Note: the PDK is modified. The flow below ran on IHP SG13G2 with a modified .lib file, in which the cells' delays, pin capacitances and power were randomly rescaled. The results are therefore not those of the original IHP SG13G2. The other PDK files (.lef, .gds, wire RC) are unchanged.

File: src/rtl/uart_rx_sampler.sv
// uart_rx_sampler
// ---------------
// UART receive front end. Synchronises the asynchronous serial line, runs a
// free-running 16x oversampling tick generator, and walks each frame through
// a start/data/stop state machine that samples every bit near its middle.
// A good frame updates data_out and pulses done_tick for one clock. A low
// stop bit pulses frame_err instead; the FSM then parks until the line goes
// high again, so a held-low (break) line cannot retrigger frames.
//
// Parameters:
//   CLK_FREQ  system clock frequency in Hz
//   BAUD      line rate in bits/s
//   DBIT      data bits per frame, LSB first (4..8)
//   SB_TICK   oversample ticks per stop bit (16 = 1 stop bit, 32 = 2)
//
// Ports:
//   clk        system clock, rising edge
//   reset      asynchronous, active-high
//   rx         serial line, idles high
//   data_out   last correctly framed word, held until the next good frame
//   done_tick  one-clock pulse when data_out updates
//   frame_err  one-clock pulse when the stop bit is sampled low
//   busy       high whenever the FSM is not idle

module uart_rx_sampler #(
    parameter int CLK_FREQ = 50000000,
    parameter int BAUD     = 115200,
    parameter int DBIT     = 8,
    parameter int SB_TICK  = 16
) (
    input  logic            clk,
    input  logic            reset,
    input  logic            rx,
    output logic [DBIT-1:0] data_out,
    output logic            done_tick,
    output logic            frame_err,
    output logic            busy
);

    // Divider is floored and clamped to 1 so very slow clocks still tick.
    localparam int DIV_RAW = CLK_FREQ / (BAUD * 16);
    localparam int DIV     = (DIV_RAW < 1) ? 1 : DIV_RAW;
    localparam int TW      = (DIV > 1) ? $clog2(DIV) : 1;
    localparam int S_MAX   = ((SB_TICK - 1) > 15) ? (SB_TICK - 1) : 15;
    localparam int SW      = $clog2(S_MAX + 1);
    localparam int NW      = (DBIT > 1) ? $clog2(DBIT) : 1;

    localparam logic [TW-1:0] TICK_LAST   = TW'(DIV - 1);
    localparam logic [SW-1:0] S_MID       = SW'(7);
    localparam logic [SW-1:0] S_BIT_LAST  = SW'(15);
    localparam logic [SW-1:0] S_STOP_LAST = SW'(SB_TICK - 1);
    localparam logic [NW-1:0] N_LAST      = NW'(DBIT - 1);

    typedef enum logic [2:0] {
        ST_IDLE,
        ST_START,
        ST_DATA,
        ST_STOP,
        ST_BREAK
    } state_t;

    logic [1:0]      sync_q, sync_d;
    logic [TW-1:0]   tick_cnt_q, tick_cnt_d;
    state_t          state_q, state_d;
    logic [SW-1:0]   s_q, s_d;
    logic [NW-1:0]   n_q, n_d;
    logic [DBIT-1:0] b_q, b_d;
    logic [DBIT-1:0] data_q, data_d;
    logic            done_q, done_d;
    logic            ferr_q, ferr_d;

    logic rx_s;
    logic s_tick;

    // sync_q[1] is the metastability-safe copy of rx used for every decision.
    assign rx_s   = sync_q[1];
    assign s_tick = (tick_cnt_q == TICK_LAST);

    // Synchroniser shift and free-running tick counter; the FSM never
    // restarts the counter, so the first tick after a start edge can land
    // anywhere within one tick period.
    always_comb begin
        sync_d     = {sync_q[0], rx};
        tick_cnt_d = s_tick ? '0 : tick_cnt_q + 1'b1;
    end

    // Frame state machine. Pulses default low so each lasts exactly one clock.
    always_comb begin
        state_d = state_q;
        s_d     = s_q;
        n_d     = n_q;
        b_d     = b_q;
        data_d  = data_q;
        done_d  = 1'b0;
        ferr_d  = 1'b0;

        case (state_q)
            ST_IDLE: begin
                if (!rx_s) begin
                    state_d = ST_START;
                    s_d     = '0;
                end
            end

            // Half a bit into the start bit: a line that is high again was a
            // glitch and is dropped silently.
            ST_START: begin
                if (s_tick) begin
                    if (s_q == S_MID) begin
                        if (!rx_s) begin
                            state_d = ST_DATA;
                            s_d     = '0;
                            n_d     = '0;
                        end else begin
                            state_d = ST_IDLE;
                        end
                    end else begin
                        s_d = s_q + 1'b1;
                    end
                end
            end

            // Bits arrive LSB first, so shift in from the top.
            ST_DATA: begin
                if (s_tick) begin
                    if (s_q == S_BIT_LAST) begin
                        s_d = '0;
                        b_d = {rx_s, b_q[DBIT-1:1]};
                        if (n_q == N_LAST) begin
                            state_d = ST_STOP;
                        end else begin
                            n_d = n_q + 1'b1;
                        end
                    end else begin
                        s_d = s_q + 1'b1;
                    end
                end
            end

            ST_STOP: begin
                if (s_tick) begin
                    if (s_q == S_STOP_LAST) begin
                        if (rx_s) begin
                            state_d = ST_IDLE;
                            data_d  = b_q;
                            done_d  = 1'b1;
                        end else begin
                            state_d = ST_BREAK;
                            ferr_d  = 1'b1;
                        end
                    end else begin
                        s_d = s_q + 1'b1;
                    end
                end
            end

            ST_BREAK: begin
                if (rx_s) begin
                    state_d = ST_IDLE;
                end
            end

            default: begin
                state_d = ST_IDLE;
            end
        endcase
    end

    // State register; the synchroniser resets to the idle line level so no
    // false start is seen coming out of reset.
    always_ff @(posedge clk or posedge reset) begin
        if (reset) begin
            sync_q     <= 2'b11;
            tick_cnt_q <= '0;
            state_q    <= ST_IDLE;
            s_q        <= '0;
            n_q        <= '0;
            b_q        <= '0;
            data_q     <= '0;
            done_q     <= 1'b0;
            ferr_q     <= 1'b0;
        end else begin
            sync_q     <= sync_d;
            tick_cnt_q <= tick_cnt_d;
            state_q    <= state_d;
            s_q        <= s_d;
            n_q        <= n_d;
            b_q        <= b_d;
            data_q     <= data_d;
            done_q     <= done_d;
            ferr_q     <= ferr_d;
        end
    end

    assign data_out  = data_q;
    assign done_tick = done_q;
    assign frame_err = ferr_q;
    assign busy      = (state_q != ST_IDLE);

endmodule

File: config.mk
export PLATFORM = ihp-sg13g2
export DESIGN_NAME = uart_rx_sampler
export DESIGN_NICKNAME = d
export VERILOG_FILES = /design/src/rtl/uart_rx_sampler.sv
export SDC_FILE = /design/constraint.sdc
export NUM_CORES = 1
export LEC_CHECK = 0
export BUFFER_PORTS_ARGS = -buffer_cell sg13g2_buf_1
export CORE_MARGIN = 25
export CORE_UTILIZATION = 58
export DETAILED_ROUTE_END_ITERATION = 8
export HOLD_SLACK_MARGIN = 0.15
export LIB_FILES = /design/modified/sg13g2_stdcell_typ_1p20V_25C.lib
export PLACE_DENSITY = 0.8
export SETUP_SLACK_MARGIN = 0.2
export SLEW_MARGIN = 20
export SYNTH_ARGS = -nofsm -noshare
export SYNTH_HDL_FRONTEND = slang
export SYNTH_SLANG_ARGS = --single-unit
File: constraint.sdc
create_clock -name clk -period 1.37 [get_ports clk]
set_input_delay 0.137 -clock clk [delete_from_list [all_inputs] [get_ports clk]]
set_output_delay 0.137 -clock clk [all_outputs]
set_load 0.005 [all_outputs]
File: ihp-sg13g2_excerpts/config.mk
# Excerpt of ihp-sg13g2/config.mk
# The design's config.mk overrides what is set with ?=.
export DONT_USE_CELLS += \
sg13g2_lgcp_1 \
sg13g2_sighold \
sg13g2_slgcp_1 \
sg13g2_dfrbp_2
export CORE_MARGIN ?= 17.5
export PLACE_DENSITY ?= 0.65
export MIN_ROUTING_LAYER    ?= Metal2
export MAX_ROUTING_LAYER    ?= Metal5
File: ihp-sg13g2_excerpts/tech.lef
# Excerpt of ihp-sg13g2/lef/sg13g2_tech.lef
LAYER Metal1
  TYPE ROUTING ;
  DIRECTION HORIZONTAL ;
  PITCH 0.42 ;
  WIDTH 0.16 ;
END Metal1
LAYER Metal2
  TYPE ROUTING ;
  DIRECTION VERTICAL ;
  PITCH 0.48 ;
  WIDTH 0.20 ;
END Metal2
LAYER Metal3
  TYPE ROUTING ;
  DIRECTION HORIZONTAL ;
  PITCH 0.42 ;
  WIDTH 0.20 ;
END Metal3
LAYER Metal4
  TYPE ROUTING ;
  DIRECTION VERTICAL ;
  PITCH 0.48 ;
  WIDTH 0.20 ;
END Metal4
LAYER Metal5
  TYPE ROUTING ;
  DIRECTION HORIZONTAL ;
  PITCH 0.42 ;
  WIDTH 0.20 ;
END Metal5
# Excerpt of ihp-sg13g2/lef/sg13g2_stdcell.lef
SITE CoreSite
  CLASS CORE ;
  SIZE 0.48 BY 3.78 ;
END CoreSite
File: ihp-sg13g2_excerpts/setRC.tcl
# Excerpt of ihp-sg13g2/setRC.tcl
# Resistance in kohm and capacitance in pF, per um of wire. Final timing uses extracted values instead.
set_layer_rc -layer Metal2 -resistance 2.53519E-03 -capacitance 1.69121E-04
set_layer_rc -layer Metal3 -resistance 1.54329E-03 -capacitance 1.82832E-04
set_layer_rc -layer Metal4 -resistance 6.31424E-04 -capacitance 1.66454E-04
set_layer_rc -layer Metal5 -resistance 6.84051E-04 -capacitance 8.57431E-05
set_wire_rc -signal -resistance 2.07259E-03 -capacitance 1.73072E-04
set_wire_rc -clock -resistance 2.48603E-03 -capacitance 1.44812E-04
File: ihp-sg13g2_excerpts/modified/cells.lib
/* Modified .lib (not the original IHP SG13G2 values) */
/* An excerpt, not the whole library; the values are the modified ones that the flow read. It holds,
   for a selection of cell families, the type with the most instances after synthesis (run 1). Some
   cells of the worst setup path after layout (run 1) are included. Some of that path's arcs have
   their delay table, with only the index points near the path's slews and loads. Further tables are
   examples, with their first few index points only. Other cells, attributes and tables are omitted.
   */
/* /design/modified/sg13g2_stdcell_typ_1p20V_25C.lib (modified) */
library (sg13g2_stdcell_typ_1p20V_25C) {
  delay_model : table_lookup;
  capacitive_load_unit (1,pf);
  leakage_power_unit : "1pW";
  time_unit : "1ns";
  voltage_unit : "1V";
  nom_voltage : 1.2;
  power_lut_template (POWER_7x7ds1) {
    variable_1 : input_transition_time;
    variable_2 : total_output_net_capacitance;
  }
  lu_table_template (TIMING_DELAY_7x7ds1) {
    variable_1 : input_net_transition;
    variable_2 : total_output_net_capacitance;
  }
  power_lut_template (passive_POWER_7x1ds1) {
    variable_1 : input_transition_time;
  }
  cell (sg13g2_a21oi_1) {
    area : 9.072;
    cell_leakage_power : 136.228;
    pin (Y) {
      direction : "output";
      function : "!((A1*A2)+B1)";
      timing () {
        related_pin : "A2";
        timing_sense : negative_unate;
        timing_type : combinational;
        cell_fall (TIMING_DELAY_7x7ds1) {
          index_1 ("0.0966, 0.174");
          index_2 ("0.001, 0.0234, 0.039");
          values ( \
            "0.0812282, 0.196653, 0.268939", \
            "0.102431, 0.232874, 0.308069" \
          );
        }
      }
    }
    pin (A1) {
      direction : "input";
      capacitance : 0.00262211;
    }
    pin (A2) {
      direction : "input";
      capacitance : 0.00265306;
    }
    pin (B1) {
      direction : "input";
      capacitance : 0.00250411;
    }
  }
  cell (sg13g2_and2_1) {
    area : 9.072;
    cell_leakage_power : 276.596;
    pin (X) {
      direction : "output";
      function : "(A*B)";
      timing () {
        related_pin : "A";
        timing_sense : positive_unate;
        timing_type : combinational;
        cell_rise (TIMING_DELAY_7x7ds1) {
          index_1 ("0.0186, 0.0966");
          index_2 ("0.001, 0.0234");
          values ( \
            "0.0656345, 0.133731", \
            "0.0975023, 0.166563" \
          );
        }
      }
    }
    pin (A) {
      direction : "input";
      capacitance : 0.00241543;
    }
    pin (B) {
      direction : "input";
      capacitance : 0.00240931;
    }
  }
  cell (sg13g2_buf_1) {
    area : 7.2576;
    cell_leakage_power : 237.182;
    pin (X) {
      direction : "output";
      function : "A";
    }
    pin (A) {
      direction : "input";
      capacitance : 0.00215022;
    }
  }
  cell (sg13g2_buf_2) {
    area : 9.072;
    pin (X) {
      direction : "output";
      function : "A";
      timing () {
        related_pin : "A";
        timing_sense : positive_unate;
        timing_type : combinational;
        cell_fall (TIMING_DELAY_7x7ds1) {
          index_1 ("0.0186, 0.0966");
          index_2 ("0.001, 0.0468, 0.078");
          values ( \
            "0.0433439, 0.0870233, 0.111971", \
            "0.0691034, 0.113706, 0.138714" \
          );
        }
      }
    }
    pin (A) {
      direction : "input";
      capacitance : 0.0024883;
    }
  }
  cell (sg13g2_dfrbpq_1) {
    area : 48.9888;
    cell_leakage_power : 821.931;
    pin (Q) {
      direction : "output";
      function : "IQ";
      timing () {
        related_pin : "CLK";
        timing_sense : non_unate;
        timing_type : rising_edge;
        cell_fall (TIMING_DELAY_7x7ds1) {
          index_1 ("0.0186, 0.0966");
          index_2 ("0.001, 0.0234, 0.039");
          values ( \
            "0.157371, 0.2133, 0.248606", \
            "0.195732, 0.25179, 0.287235" \
          );
        }
      }
    }
    pin (CLK) {
      direction : "input";
      capacitance : 0.00216035;
      internal_power () {
        rise_power (passive_POWER_7x1ds1) {
          index_1 ("0.0186, 0.0966");
          values ( \
            "0.00718042, 0.00692933" \
          );
        }
      }
    }
    pin (D) {
      direction : "input";
      capacitance : 0.0011073;
    }
    pin (RESET_B) {
      direction : "input";
      capacitance : 0.00396759;
    }
    ff (IQ,IQN) {
      clear : "RESET_B'";
      clocked_on : "CLK";
      next_state : "D";
    }
  }
  cell (sg13g2_inv_1) {
    area : 5.4432;
    cell_leakage_power : 85.0543;
    pin (Y) {
      direction : "output";
      function : "!(A)";
      timing () {
        related_pin : "A";
        timing_sense : negative_unate;
        timing_type : combinational;
        cell_rise (TIMING_DELAY_7x7ds1) {
          index_1 ("0.0186, 0.0966, 0.174");
          index_2 ("0.001, 0.0234");
          values ( \
            "0.0215929, 0.0891417", \
            "0.0418251, 0.133748", \
            "0.0519323, 0.169082" \
          );
        }
      }
    }
    pin (A) {
      direction : "input";
      capacitance : 0.00306817;
    }
  }
  cell (sg13g2_mux2_1) {
    area : 18.144;
    cell_leakage_power : 315.314;
    pin (X) {
      direction : "output";
      function : "(!S*A0)+(S*A1)";
      timing () {
        related_pin : "A0";
        timing_sense : positive_unate;
        timing_type : combinational;
        cell_rise (TIMING_DELAY_7x7ds1) {
          index_1 ("0.0186, 0.0966, 0.174");
          index_2 ("0.001, 0.0234, 0.039");
          values ( \
            "0.0730967, 0.138437, 0.179507", \
            "0.105955, 0.171603, 0.212762", \
            "0.128315, 0.194789, 0.236081" \
          );
        }
      }
      internal_power () {
        related_pin : "S";
        rise_power (POWER_7x7ds1) {
          index_1 ("0.0186, 0.0966, 0.174");
          index_2 ("0.001, 0.0234, 0.039");
          values ( \
            "0.00798756, 0.00832249, 0.00834669", \
            "0.00790718, 0.00822512, 0.00827651", \
            "0.00787972, 0.00813536, 0.00818957" \
          );
        }
      }
    }
    pin (A0) {
      direction : "input";
      capacitance : 0.00216883;
    }
    pin (A1) {
      direction : "input";
      capacitance : 0.00225;
    }
    pin (S) {
      direction : "input";
      capacitance : 0.00393924;
    }
  }
  cell (sg13g2_nand3_1) {
    area : 9.072;
    cell_leakage_power : 97.647;
    pin (Y) {
      direction : "output";
      function : "!(A*B*C)";
    }
    pin (A) {
      direction : "input";
      capacitance : 0.00267819;
    }
    pin (B) {
      direction : "input";
      capacitance : 0.00279883;
    }
    pin (C) {
      direction : "input";
      capacitance : 0.00277063;
    }
  }
  cell (sg13g2_nand4_1) {
    area : 10.8864;
    pin (Y) {
      direction : "output";
      function : "!(A*B*C*D)";
      timing () {
        related_pin : "A";
        timing_sense : negative_unate;
        timing_type : combinational;
        cell_fall (TIMING_DELAY_7x7ds1) {
          index_1 ("0.0186, 0.0966, 0.174, 0.3294");
          index_2 ("0.001, 0.0234");
          values ( \
            "0.066285, 0.274004", \
            "0.0966092, 0.312621", \
            "0.117975, 0.351184", \
            "0.148555, 0.420876" \
          );
        }
      }
    }
    pin (A) {
      direction : "input";
      capacitance : 0.00267006;
    }
    pin (B) {
      direction : "input";
      capacitance : 0.00279962;
    }
    pin (C) {
      direction : "input";
      capacitance : 0.00281704;
    }
    pin (D) {
      direction : "input";
      capacitance : 0.00278939;
    }
  }
  cell (sg13g2_nor2_1) {
    area : 7.2576;
    cell_leakage_power : 92.0451;
    pin (Y) {
      direction : "output";
      function : "!(A+B)";
    }
    pin (A) {
      direction : "input";
      capacitance : 0.0035576;
    }
    pin (B) {
      direction : "input";
      capacitance : 0.0034153;
    }
  }
  cell (sg13g2_nor3_1) {
    area : 9.072;
    pin (Y) {
      direction : "output";
      function : "!(A+B+C)";
      timing () {
        related_pin : "B";
        timing_sense : negative_unate;
        timing_type : combinational;
        cell_rise (TIMING_DELAY_7x7ds1) {
          index_1 ("0.0186, 0.0966, 0.174");
          index_2 ("0.001, 0.0234, 0.039");
          values ( \
            "0.0456504, 0.172906, 0.260435", \
            "0.0617491, 0.191292, 0.279057", \
            "0.0719507, 0.208085, 0.295901" \
          );
        }
      }
    }
    pin (A) {
      direction : "input";
      capacitance : 0.00352285;
    }
    pin (B) {
      direction : "input";
      capacitance : 0.00353604;
    }
    pin (C) {
      direction : "input";
      capacitance : 0.00339155;
    }
  }
  cell (sg13g2_o21ai_1) {
    area : 9.072;
    cell_leakage_power : 201.358;
    pin (Y) {
      direction : "output";
      function : "!((A1+A2)*B1)";
      timing () {
        related_pin : "A1";
        timing_sense : negative_unate;
        timing_type : combinational;
        cell_rise (TIMING_DELAY_7x7ds1) {
          index_1 ("0.0186, 0.0966, 0.174");
          index_2 ("0.001, 0.0234");
          values ( \
            "0.043447, 0.145358", \
            "0.0619764, 0.166421", \
            "0.0740246, 0.184447" \
          );
        }
      }
      internal_power () {
        related_pin : "B1";
        rise_power (POWER_7x7ds1) {
          index_1 ("0.0186, 0.0966, 0.174");
          index_2 ("0.001, 0.0234");
          values ( \
            "0.00184697, 0.00240706", \
            "0.00167971, 0.00214965", \
            "0.00184142, 0.00199189" \
          );
        }
      }
    }
    pin (A1) {
      direction : "input";
      capacitance : 0.00273096;
    }
    pin (A2) {
      direction : "input";
      capacitance : 0.00270589;
    }
    pin (B1) {
      direction : "input";
      capacitance : 0.0025998;
    }
  }
  cell (sg13g2_or2_1) {
    area : 9.072;
    cell_leakage_power : 173.491;
    pin (X) {
      direction : "output";
      function : "(A+B)";
      timing () {
        related_pin : "A";
        timing_sense : positive_unate;
        timing_type : combinational;
        cell_rise (TIMING_DELAY_7x7ds1) {
          index_1 ("0.0186, 0.0966");
          index_2 ("0.001, 0.0234, 0.039");
          values ( \
            "0.0360747, 0.0782982, 0.106095", \
            "0.0598595, 0.102418, 0.130249" \
          );
        }
      }
    }
    pin (A) {
      direction : "input";
      capacitance : 0.00214781;
    }
    pin (B) {
      direction : "input";
      capacitance : 0.00199849;
    }
  }
  cell (sg13g2_xnor2_1) {
    area : 14.5152;
    cell_leakage_power : 372.005;
    pin (Y) {
      direction : "output";
      function : "!(A^B)";
      timing () {
        related_pin : "A";
        timing_sense : non_unate;
        timing_type : combinational;
        cell_rise (TIMING_DELAY_7x7ds1) {
          index_1 ("0.0186, 0.0966");
          index_2 ("0.001, 0.0234, 0.039");
          values ( \
            "0.0658193, 0.225562, 0.33438", \
            "0.0991447, 0.264485, 0.373744" \
          );
        }
      }
    }
    pin (A) {
      direction : "input";
      capacitance : 0.00657749;
    }
    pin (B) {
      direction : "input";
      capacitance : 0.00595332;
    }
  }
}
# results with the modified .lib
* The excerpt's cells in the synthesized netlist (run 1)
** Cells by type
- dfrbpq_1 :: number 35, total area 1714.6 sq um
- mux2_1 :: number 19, total area 344.7 sq um
- nor2_1 :: number 14, total area 101.6 sq um
- o21ai_1 :: number 12, total area 108.9 sq um
- nand3_1 :: number 10, total area 90.7 sq um
- a21oi_1 :: number 9, total area 81.6 sq um
- inv_1 :: number 8, total area 43.5 sq um
- buf_1 :: number 7, total area 50.8 sq um
- nor3_1 :: number 4, total area 36.3 sq um
- nand4_1 :: number 3, total area 32.7 sq um
- or2_1 :: number 3, total area 27.2 sq um
- xnor2_1 :: number 2, total area 29.0 sq um
- and2_1 :: number 2, total area 18.1 sq um
- buf_2 :: number 1, total area 9.1 sq um
- other types (13) :: number 37, total area 388.1 sq um
- total :: number 166, total area 3077.0 sq um

* Slew, load and delay along the final worst setup path (run 1)
Loads are pin plus wire capacitance. Wire resistance can move a delay away from a plain table lookup.
** Start of the path
- Path kind :: register -> register
- Clock arrival at the launching flip-flop :: 0.1432 ns
** Arc by arc
- dfrbpq_1 :: pins CLK->Q, transitions rise->fall, input wire delay 0.0000 ns, input transition 0.0242 ns, load 0.0226 pF, arc delay 0.2137 ns, output arrival 0.3569 ns
- nand2b_2 :: pins A_N->Y, transitions fall->fall, input wire delay 0.0004 ns, input transition 0.0781 ns, load 0.0118 pF, arc delay 0.1599 ns, output arrival 0.5172 ns
- buf_2 :: pins A->X, transitions fall->fall, input wire delay 0.0001 ns, input transition 0.0627 ns, load 0.0337 pF, arc delay 0.0893 ns, output arrival 0.6066 ns
- nor3_1 :: pins B->Y, transitions fall->rise, input wire delay 0.0003 ns, input transition 0.0456 ns, load 0.0092 pF, arc delay 0.0982 ns, output arrival 0.7051 ns
- nand4_1 :: pins A->Y, transitions rise->fall, input wire delay 0.0001 ns, input transition 0.0977 ns, load 0.0097 pF, arc delay 0.1810 ns, output arrival 0.8863 ns
- a22oi_1 :: pins A2->Y, transitions fall->rise, input wire delay 0.0001 ns, input transition 0.1672 ns, load 0.0059 pF, arc delay 0.1564 ns, output arrival 1.0428 ns
- a21oi_1 :: pins A2->Y, transitions rise->fall, input wire delay 0.0001 ns, input transition 0.1020 ns, load 0.0032 pF, arc delay 0.0944 ns, output arrival 1.1372 ns
** At the end point
- Data arrival time :: 1.1373 ns
- Required time :: 1.3866 ns
- Setup slack :: 0.2493 ns

# results with the modified .lib
==> results of run 1 <==
-- power breakdown --
part	switching, mW	internal [mW]
registers	0.0364	0.933
logic	0.162	0.101
clock network	0.208	0.169
-- stage by stage --
step                      area [sq um]  hold slack [ns]  utilization  cells  power [mW]
final                             3540            0.194        0.722    213        1.61
after global placement            3240            0.188        0.662    189        1.20
after global routing              3540            0.203        0.722    213        1.70
after floorplan                   3080            0.186            -    166        1.14
after CTS                         3480            0.195        0.710    209        1.61
after detailed placement          3240            0.189        0.662    189        1.21
-- metal layers --
metal,vias to the layer above,track usage,part of all wire
Metal2,632,0.133,0.48
Metal4,0,0,0.078
Metal1,707,-,-
Metal3,79,0.0785,0.44
Metal5,-,0,0
-- cell type report --
cell class | instances | area share
sequential | 35 | 0.487
timing repair buffer | 41 | 0.0903
multi-input combinational | 115 | 0.364
inverter | 8 | 0.0123
clock buffer | 14 | 0.0472
-- cell usage in the layout, fill, tap and decap left out, types with 4 or more instances in the layout --
cell type  instances
nor3_1             4
dfrbpq_1          31
inv_1              8
a21oi_1            9
nand3_1           10
nand2_1            9
mux2_1            19
nor2_1            14
buf_1             41
nand2b_1           5
o21ai_1           12
a22oi_1            5
dfrbpq_2           4
buf_4             10
-- final timing paths --
check                              start       endpoint
min in group asynchronous          reset         n_q[0]
hold reg to reg                sync_q[0]      sync_q[1]
setup / recovery           tick_cnt_q[2]     state_q[0]
hold / removal                 sync_q[0]      sync_q[1]
max in group asynchronous          reset  tick_cnt_q[3]
setup reg to reg           tick_cnt_q[2]     state_q[0]
-- sequential cells by signal, indices dropped and copies added, names as in the netlist --
register,cells
sync_q,2
b_q,8
data_out,8
state_q,3
n_q,3
s_q,4
done_tick,1
frame_err,1
tick_cnt_q,5
-- repair_timing --
item                                    4_1_cts  5_1_grt
resized for setup                             2        9
hold buffers                                  1        0
endpoints found under the setup margin       11       19
pin swaps                                     1        3
endpoints found under the hold margin         1        0
setup buffers                                 5        4
-- logic make-up (layout without fill, tap and decap cells) --
logic type | Yosys count | count (layout) | share of synthesized area
flops | 35 | 35 | 0.557
mux | 19 | 19 | 0.112
compound gates | 31 | 31 | 0.102
buf+inv | 16 | 63 | 0.0336
simple gates | 63 | 63 | 0.186
xor+xnor | 2 | 2 | 0.00943
==> PnR_summary.wiki, run 1 <==
{| class="wikitable"
! Metric !! Value
|-
| Reported max-cap violation count || 0
|-
| Hpwl dp || 3780 um
|-
| Top cell types by occurrence after synthesis || dfrbpq_1 (35), mux2_1 (19), nor2_1 (14)
|-
| Std cell rows || 18
|-
| Final Hold Vio Count || 0
|-
| Post-detailed-route via-to-cell ratio || 6.66
|-
| Number of antenna diodes || 0
|-
| Arr. time, crit path || 1.14 ns
|-
| Syn. warnings || 1
|-
| Number of global-route vias before repair || 1,373
|-
| Critical path capture point type || flop
|-
| Top cells by area in the synthesized netlist || dfrbpq_1 (56%), mux2_1 (11%), o21ai_1 (3.5%), nor2_1 (3.3%), nand3_1 (2.9%)
|-
| WL Metal3 || 2340 um
|-
| Placeable core region || 0.00490 sq mm
|-
| Leakage component of the power || 186 nW
|-
| Metal4 WL post-DR || around 420 um
|-
| Critical path start-end classification || flop to flop
|-
| Count of pins on the block boundary || 14
|-
| Number of endpoints failing setup at the final stage || 0
|-
| Flip-flop and latch area || 0.00172 sq mm
|-
| Slack of the worst reg-to-reg path || 0.25 ns
|-
| Post-synthesis register bit count || 35
|-
| Leading register cell type out of synthesis || dfrbpq_1
|-
| 1st-iter DRT viols || 179
|-
| Worst max-slew margin expressed relative to the limit || 0.930
|-
| Fraction of layout cells with a size suffix above 1 || 0.117
|-
| Setup repair after global routing missed its margin || no
|-
| Horizontal die dimension || about 120 um
|-
| Tightest Hold Check Type || flop to flop
|-
| Post-route DRC || 0
|-
| Cell family with most CP delay || simple AND/OR/NAND/NOR gates
|-
| Sequential-to-total area share from yosys stat || 0.557
|-
| Critical Path Stages || 6
|-
| Library cell occupying the most area in the post-synthesis netlist || dfrbpq_1
|-
| Count of cell types in the netlist || 27
|-
| Largest voltage drop on the vdd net || 2530 uV
|-
| Total Wirelength || between 5000 and 6000 um
|-
| Nets || 213
|-
| Clock buffers created by TritonCTS || 9
|-
| Die height || 123 um
|-
| Crit-path max cell delay || between 0.2 and 0.25 ns
|-
| Run status || finished clean
|-
| Largest net degree at the start of global routing || 9
|-
| Synthesized net count || 169
|-
| Critical path buffer and inverter count || 1
|-
| Worst-Skew Late Latency || approximately 0.15 ns
|-
| Clock skew || 0.00506 ns
|-
| Effective utilization at floorplan || 0.628
|-
| Maximum frequency from static timing analysis || 0.892 GHz
|-
| Count of input and output buffers || 13
|-
| Crit start category || flop
|-
| Number of max-fanout violations in the final report || 0
|-
| Synth top area share || 0.557
|-
| Slew at the pin closest to its max-slew limit || 0.177 ns
|-
| Depth of the worst register-to-register path || 6
|-
| Clock-pin slew on the worst setup and hold paths || about 0.02 ns
|-
| CTS tree || built
|-
| Cell chosen for the clock root || buf_4
|-
| Max Fanout on Critical Path || 6
|-
| Ratio of total power to cell area || roughly 450 mW/mm^2
|-
| Min Tclk post-route || 1.12 ns
|-
| Slew Viols, Final || 0
|-
| Total routed wire length on the Metal2 layer || 2590 um
|-
| Slowest cell on the critical path || dfrbpq_1
|-
| Area of the multi-input gates || 0.00129 sq mm
|-
| Grt ovf || 0
|-
| Fin worst setup slack || 0.249 ns
|-
| Number of nets still failing antenna checks after routing || 0
|-
| Crit path cell chain || nand2b_2, buf_2, nor3_1, nand4_1, a22oi_1, a21oi_1
|-
| Data required time at the worst endpoint || 1.39 ns
|-
| Gate count after technology mapping || ~170
|-
| Tcrit/Tclk final || 0.818
|-
| Total routing usage reported by global routing || 0.0513
|-
| Global-route wire length before repair || 8730 um
|-
| CTS H-tree depth || 3
|-
| Fillcell total || roughly 210
|-
| Number of vias after detailed routing || 1,418
|-
| Avg WL per Cell || 25.1 um
|-
| Layout-stage area growth over the synthesis result || 15.0%
|-
| Routability-driven placement congestion ratio || 0.483
|-
| Number of sinks handled by clock tree synthesis || 35
|-
| Initial antenna violation count || 0
|-
| Pre-CTS setup slack || 0.129 ns
|-
| Avg Synthesized Cell Area || 18.5 sq um
|-
| Number of cells on the worst hold path || 0
|-
| Most repeated cell in the gate-level netlist after synthesis || dfrbpq_1
|-
| Clock tree buffer depth || 2
|-
| Number of iterations in the first detailed-routing pass || 4
|-
| Setup_tns || 0 ns
|-
| Well-tap cell count || 0
|-
| Post-synthesis cell area || 0.00308 sq mm
|-
| DIE AREA || around 0.015 sq mm
|}
Power figures use the tool's default switching activity.
==> run 2: changes to the inputs <==
==> constraint.sdc (replaced) <==
create_clock -name clk -period 1.1 [get_ports clk]
set_input_delay 0.11 -clock clk [delete_from_list [all_inputs] [get_ports clk]]
set_output_delay 0.11 -clock clk [all_outputs]
set_load 0.005 [all_outputs]
# results with the modified .lib
==> run 2 against run 1 <==
Against the previous run: clock skew increased by 0.00080 ns; cell count grew 19%; register-to-register slack worse by 0.24 ns; highest routed layer unchanged; critical path type unchanged; clock power grew 33%.
==> PnR_summary.wiki, run 2 (synthesis results as in run 1) <==
{| class="wikitable"
! Metric !! Value
|-
| Setup_tns || 0 ns
|-
| Critical register-to-register path startpoint || s_q[1]
|-
| Initial antenna violation count || 0
|-
| Global-route wire length before repair || 10,100 um
|-
| Worst max-slew margin expressed relative to the limit || 0.922
|-
| Die height || 123 um
|-
| Final core occ || 0.814
|-
| Cell chosen for the clock root || buf_4
|-
| Number of sinks handled by clock tree synthesis || 35
|-
| Reported max-cap violation count || 0
|-
| DIE AREA || 0.0151 sq mm
|-
| Crit path cell chain || buf_1, nand3_1, buf_2, nor4_2, and2_2, nand3_1, buf_4, mux2_1
|-
| Std cell rows || 18
|-
| CTS H-tree depth || 3
|-
| Depth of the worst register-to-register path || 8
|-
| Routability-driven placement congestion ratio || 0.481
|-
| Number of iterations in the first detailed-routing pass || 4
|-
| End point of the most critical hold path || sync_q[1]
|-
| Reg-to-reg critical path endpoint || data_out[7]
|-
| Leakage component of the power || ~160 nW
|-
| Crit start category || flop
|-
| Number of global-route vias before repair || 1,614
|-
| Arr. time, crit path || 1.12 ns
|-
| Clock-pin slew on the worst setup and hold paths || 0.03 ns
|-
| Count of pins on the block boundary || 14
|-
| Avg WL per Cell || 26.9 um
|-
| Worst-Skew Late Latency || approximately 0.15 ns
|-
| Data required time at the worst endpoint || 1.12 ns
|-
| Count of input and output buffers || 13
|-
| Critical path capture point type || flop
|-
| Slew Viols, Final || 0
|-
| Run status || finished clean
|-
| Hpwl dp || 3900 um
|-
| Post-detailed-route via-to-cell ratio || 6.66
|-
| 1st-iter DRT viols || 146
|-
| Ratio of total power to cell area || roughly 530 mW/mm^2
|-
| Effective utilization at floorplan || 0.628
|-
| Placeable core region || ~0.0049 sq mm
|-
| Clock tree buffer depth || 2
|-
| Number of nets still failing antenna checks after routing || 0
|-
| Number of endpoints failing setup at the final stage || 0
|-
| Number of vias after detailed routing || approximately 1,700
|-
| Slew at the pin closest to its max-slew limit || between 0.15 and 0.2 ns
|-
| Min-Delay Startpoint || sync_q[0]
|-
| CTS tree || built
|-
| Largest net degree at the start of global routing || 9
|-
| Max Fanout on Critical Path || 8
|-
| Slack of the worst reg-to-reg path || 0.008 ns
|-
| Number of max-fanout violations in the final report || 0
|-
| Slowest cell on the critical path || dfrbpq_2
|-
| Layout-stage area growth over the synthesis result || 29.7%
|-
| Number of antenna diodes || 0
|-
| Critical path start-end classification || flop to flop
|-
| Placement-stage cell area || 0.00333 sq mm
|-
| Post-route DRC || 0
|-
| Horizontal die dimension || between 100 and 150 um
|-
| Largest voltage drop on the vdd net || 6920 uV
|-
| Min Tclk post-route || 1.09 ns
|-
| Clock skew || 0.00586 ns
|-
| Total routing usage reported by global routing || 0.0588
|-
| Most repeated library cell on the critical path || nand3_1
|-
| Maximum frequency from static timing analysis || 0.916 GHz
|-
| Well-tap cell count || 0
|-
| Crit-path max cell delay || 0.21 ns
|-
| Grt ovf || 0
|-
| Nets || between 200 and 300
|-
| Final Hold Vio Count || 0
|-
| Tcrit/Tclk final || 0.992
|-
| Total Wirelength || 6810 um
|-
| Fraction of layout cells with a size suffix above 1 || 0.202
|-
| Clock buffers created by TritonCTS || 9
|-
| Tightest Hold Check Type || flop to flop
|-
| Most frequent standard cell in the layout excluding fill and tap cells || buf_1
|-
| Setup repair after global routing missed its margin || yes
|-
| Post-route design area || 0.00399 sq mm
|-
| Number of cells on the worst hold path || 0
|-
| Leading cell types in the layout, fill and taps excluded || buf_1 (64), dfrbpq_1 (30), mux2_1 (19), nor2_1 (14), buf_2 (14)
|}
## run 2: cell count changes in the layout (fill, tap and decap cells not counted), moves of 2 or more
| cell | previous run | this run |
|---|---|---|
| buf_1 | 41 | 64 |
| buf_2 | 3 | 14 |
| buf_8 | 0 | 5 |
| nor3_1 | 4 | 1 |
| nor3_2 | 0 | 3 |
| a21oi_1 | 9 | 7 |
| a21oi_2 | 0 | 2 |
## run 2: report_power, final
group	internal (mW)	switching, mW
Combinational	0.158	0.250
Sequential	1.16	0.0506
Clock	0.223	0.278
Total	1.54	0.579
## run 2: critical path, delay by kind of cell, from the launching register on
family / cells / cell delay [ns]
AND/OR/NAND/NOR: 4 / 0.40
buffers and inverters: 3 / 0.23
multiplexers: 1 / 0.13
flip-flops: 1 / 0.21
## run 2: metrics by stage
| stage | power (mW) | cells | setup slack (ns) | hold slack (ns) |
|---|---|---|---|---|
| after floorplan | 1.43 | 166 | 0.00772 | 0.161 |
| after global placement | 1.50 | 197 | 0.0452 | 0.189 |
| after detailed placement | 1.51 | 197 | 0.0228 | 0.191 |
| after CTS | 2.05 | 244 | 0.114 | 0.200 |
| after global routing | 2.23 | 253 | -0.0830 | 0.209 |
| final | 2.12 | 253 | 0.00830 | 0.199 |
## run 2: final cells by class
cell class / instances / area, sq um
Sequential cell: 35 / 1720
Timing Repair Buffer: 79 / 704
Multi-Input combinational cell: 115 / 1340
Fill cell: 164 / 909
Clock buffer: 16 / 181
Inverter: 8 / 43.5
## run 2: worst max-delay path by stage
stage	startpoint	endpoint	slack [ns]	cells past startpoint
6_report	s_q[1]	data_out[7]	0.008	8
5_1_grt	s_q[1]	s_q[1]	-0.08	9
4_1_cts	tick_cnt_q[2]	data_out[7]	0.11	6
3_5_place_dp	s_q[1]	s_q[0]	0.02	6
3_3_place_gp	s_q[1]	s_q[0]	0.05	6
2_1_floorplan	s_q[1]	s_q[0]	0.008	5
## run 2: per-layer routing
layer   global-route usage  wire length [um]  part of all wire  vias to the layer above
Metal1                   -                 -                 -                      783
Metal2               0.157              3540              0.52                      791
Metal3              0.0822              2570              0.38                      110
Metal4             0.00567               691              0.10                        0
Metal5                   0                 0                 0                        -
## run 2: what timing repair did
item / in CTS / in global routing
endpoints found under the hold margin: 1 / 0
endpoints found under the setup margin: 25 / 29
resized for setup: 17 / 14
setup buffers: 30 / 9
cloned: 0 / 0
hold buffers: 1 / 0
pin swaps: 14 / 13
==> run 3: changes to the inputs <==
--- a/config.mk
+++ b/config.mk
@@ -5,7 +5,8 @@
 export SDC_FILE = /design/constraint.sdc
 export NUM_CORES = 1
 export LEC_CHECK = 0
-export BUFFER_PORTS_ARGS = -buffer_cell sg13g2_buf_1
+export ABC_AREA = 1
+export BUFFER_PORTS_ARGS = -buffer_cell sg13g2_buf_2
 export CORE_MARGIN = 25
 export CORE_UTILIZATION = 58
 export DETAILED_ROUTE_END_ITERATION = 8
# results with the modified .lib
==> run 3 against run 2 <==
Against the previous run: synthesized area increased by 0.29%; count of clock-buffer cells in the layout is 2 lower; register-to-register slack better by 0.19 ns; non-clock buffer count shrank 36; worst setup slack improved by 0.19 ns; synthesized cell count increased by 21%; critical path type unchanged; critical endpoint is now state_q[2].
==> PnR_summary.wiki, run 3 <==
{| class="wikitable"
! Metric !! Value
|-
| Run status || finished clean
|-
| Gate count after technology mapping || 201
|-
| Arr. time, crit path || 0.92 ns
|-
| Ratio of total power to cell area || 757 mW/mm^2
|-
| Syn. warnings || 1
|-
| Min-Delay Startpoint || sync_q[0]
|-
| Most frequent standard cell in the layout excluding fill and tap cells || nor2_1
|-
| Final Hold Vio Count || 0
|-
| Number of vias after detailed routing || 1,471
|-
| Worst-Skew Late Latency || 0.14 ns
|-
| Global-route track usage on Metal3 || 0.0732
|-
| Number of endpoints failing setup at the final stage || 0
|-
| Top cell types by occurrence after synthesis || nor2_1 (38), dfrbpq_1 (35), o21ai_1 (29)
|-
| Slowest cell on the critical path || dfrbpq_2
|-
| CP Launch Point || tick_cnt_q[1]
|-
| Critical path capture point type || flop
|-
| Number of nets still failing antenna checks after routing || 0
|-
| Number of global-route vias before repair || 1,437
|-
| Global-route wire length before repair || roughly 8400 um
|-
| Cell family with most CP delay || simple AND/OR/NAND/NOR gates
|-
| Pre-CTS setup slack || 0.0862 ns
|-
| Placed Instances || 220
|-
| Metal4 track demand over resource in global routing || 0
|-
| Clock buffers created by TritonCTS || 9
|-
| Slew Viols, Final || 0
|-
| Avg Synthesized Cell Area || 15.4 sq um
|-
| Tcrit/Tclk final || 0.816
|-
| Routability-driven placement congestion ratio || 0.480
|-
| Total routing usage reported by global routing || 0.0476
|-
| Crit path cell chain || inv_4, nor3_2, nand2_2, buf_2, o21ai_1, o21ai_1, buf_2, buf_1, nor3_1, nor2_1
|-
| Metal2 capacity usage during global routing || 0.123
|-
| Count of pins on the block boundary || 14
|-
| Data required time at the worst endpoint || 1.13 ns
|-
| Number of iterations in the first detailed-routing pass || 4
|-
| Slew at the pin closest to its max-slew limit || 0.180 ns
|-
| Clock-pin slew on the worst setup and hold paths || 0.03 ns
|-
| Number of antenna diodes || 0
|-
| Synthesized net count || 204
|-
| DIE AREA || between 0.015 and 0.02 sq mm
|-
| Top cells by area in the synthesized netlist || dfrbpq_1 (56%), nor2_1 (8.9%), o21ai_1 (8.5%), inv_1 (4.8%), nand2_1 (4.5%)
|-
| Maximum frequency from static timing analysis || 1.11 GHz
|-
| Net switching power figure || between 1 and 1.5 mW
|-
| Post-synthesis cell area || 0.00309 sq mm
|-
| Tightest Hold Check Type || flop to flop
|-
| Global route hottest layer || Metal2
|-
| Std cell rows || 18
|-
| Initial antenna violation count || 0
|-
| Critical register-to-register path startpoint || tick_cnt_q[1]
|-
| Cell chosen for the clock root || buf_4
|-
| Layout-stage area growth over the synthesis result || 19.6%
|-
| Library cell occupying the most area in the post-synthesis netlist || dfrbpq_1
|-
| Die height || 123 um
|-
| CTS H-tree depth || 3
|-
| Leading cell types in the layout, fill and taps excluded || nor2_1 (37), o21ai_1 (29), dfrbpq_1 (29), inv_1 (23), buf_1 (23)
|-
| Fraction of layout cells with a size suffix above 1 || 0.278
|-
| Effective utilization at floorplan || 0.626
|-
| Nets || 255
|-
| Fillcell total || 205
|-
| Number of max-fanout violations in the final report || 0
|-
| Count of input and output buffers || 13
|-
| Net Sw Frac || 0.360
|-
| Total Wirelength || 5380 um
|-
| Reported max-cap violation count || 0
|-
| Min Tclk post-route || around 0.90 ns
|-
| Most repeated cell in the gate-level netlist after synthesis || nor2_1
|-
| Final Non-Filler Cells || about 260
|-
| Placeable core region || 0.00493 sq mm
|-
| Crit start category || flop
|-
| Critical path buffer and inverter count || 4
|-
| Proportion of power drawn by combinational gates || 0.338
|-
| Setup repair after global routing missed its margin || yes
|-
| Max Fanout on Critical Path || 4
|-
| Setup_tns || 0 ns
|-
| Synth top area share || 0.556
|-
| Post-synthesis register bit count || 35
|-
| Largest net degree at the start of global routing || 9
|-
| Fin worst setup slack || ~0.20 ns
|-
| Crit-path max cell delay || 0.20 ns
|-
| Clock skew || 0.00383 ns
|-
| Post-detailed-route via-to-cell ratio || 5.77
|-
| Worst max-slew margin expressed relative to the limit || 0.928
|-
| Avg WL per Cell || roughly 21 um
|-
| Grt ovf || 0
|-
| Horizontal die dimension || 123 um
|-
| Well-tap cell count || 0
|-
| Number of sinks handled by clock tree synthesis || 35
|-
| Largest voltage drop on the vdd net || 5180 uV
|-
| Critical path start-end classification || flop to flop
|-
| 1st-iter DRT viols || 174
|-
| Sequential share of power || 0.494
|-
| Count of cell types in the netlist || 21
|-
| Leakage component of the power || 177 nW
|-
| Leading register cell type out of synthesis || dfrbpq_1
|-
| Post-route DRC || 0
|-
| Clock network fraction of total power || 0.168
|-
| Sequential-to-total area share from yosys stat || 0.556
|-
| Internal portion of total power || 1.79 mW
|-
| Hpwl dp || 3690 um
|-
| Clock tree buffer depth || 2
|-
| CTS tree || built
|}
[run 3: cell count changes after synthesis, sizes merged, moves of 4 or more]
cell    before  now
mux2        19    0
nand2b       6    0
nand2       11   22
buf          8    3
nor2        14   41
nor2b        1    8
a22oi        5    1
inv          8   32
nor4         6    0
nand3       10    0
o21ai       12   29
nor3         4   17
[run 3: power groups by stage]
stage	clock, mW	sequential [mW]	combinational, mW
global placement	0	1.36	0.727
CTS	0.480	1.37	0.842
detailed placement	0	1.37	0.772
finish	0.468	1.38	0.944
global route	0.525	1.40	1.07
floorplan	0	1.36	0.588
[run 3: worst reg2reg max path, delay by kind of cell (launching register included)]
family                 cells  stage delay (ns)
DFF                        1             0.20
buffers and inverters      4             0.23
AOI/OAI and AO/OA          2             0.11
and+or+nand+nor            4             0.25
[run 3: final timing paths]
path                                    to  slack (ns)  cells after the start
worst max-delay path            state_q[2]        0.20                     10
worst min-delay path             sync_q[1]        0.20                      0
worst max register to register  state_q[2]        0.20                     10
worst min register to register   sync_q[1]        0.20                      0
max in group asynchronous           s_q[3]        0.55                      4
min in group asynchronous           b_q[5]        0.28                      2
[run 3: cells by family after synthesis]
kind of cell	Yosys count	synth area share
flip-flops	35	0.556
buffers and inverters	35	0.0770
XOR/XNOR	2	0.00941
AO/OA/AOI/OAI	39	0.115
AND/OR/NAND/NOR	90	0.243
[run 3: final cells by class]
type                    instances  area, sq um  share of cell area
flip-flops and latches         35         1730               0.468
multi-input cells             131         1190               0.324
repair buffers                 43          399               0.108
inverters                      32          205              0.0556
clock buffers                  14          167              0.0452
[run 3: timing repair]
item	4_1_cts	5_1_grt
endpoints found under the hold margin	1	0
pin swaps	2	3
hold buffers	1	0
endpoints found under the setup margin	20	25
resized for setup	7	25
setup buffers	9	11
[run 3: routing by layer]
layer,vias to the layer above,wire (um)
Metal1,772,-
Metal3,37,2220
Metal2,662,3000
Metal5,-,0
Metal4,0,156
[run 3: per-stage QoR]
stage | util | hold WS [ns] | power [mW] | area [sq um]
floorplan | - | 0.161 | 1.95 | 3090
global placement | 0.656 | 0.189 | 2.09 | 3230
detailed placement | 0.656 | 0.200 | 2.14 | 3230
global route | 0.748 | 0.211 | 2.99 | 3690
finish | 0.748 | 0.203 | 2.79 | 3690
CTS | 0.713 | 0.206 | 2.69 | 3520
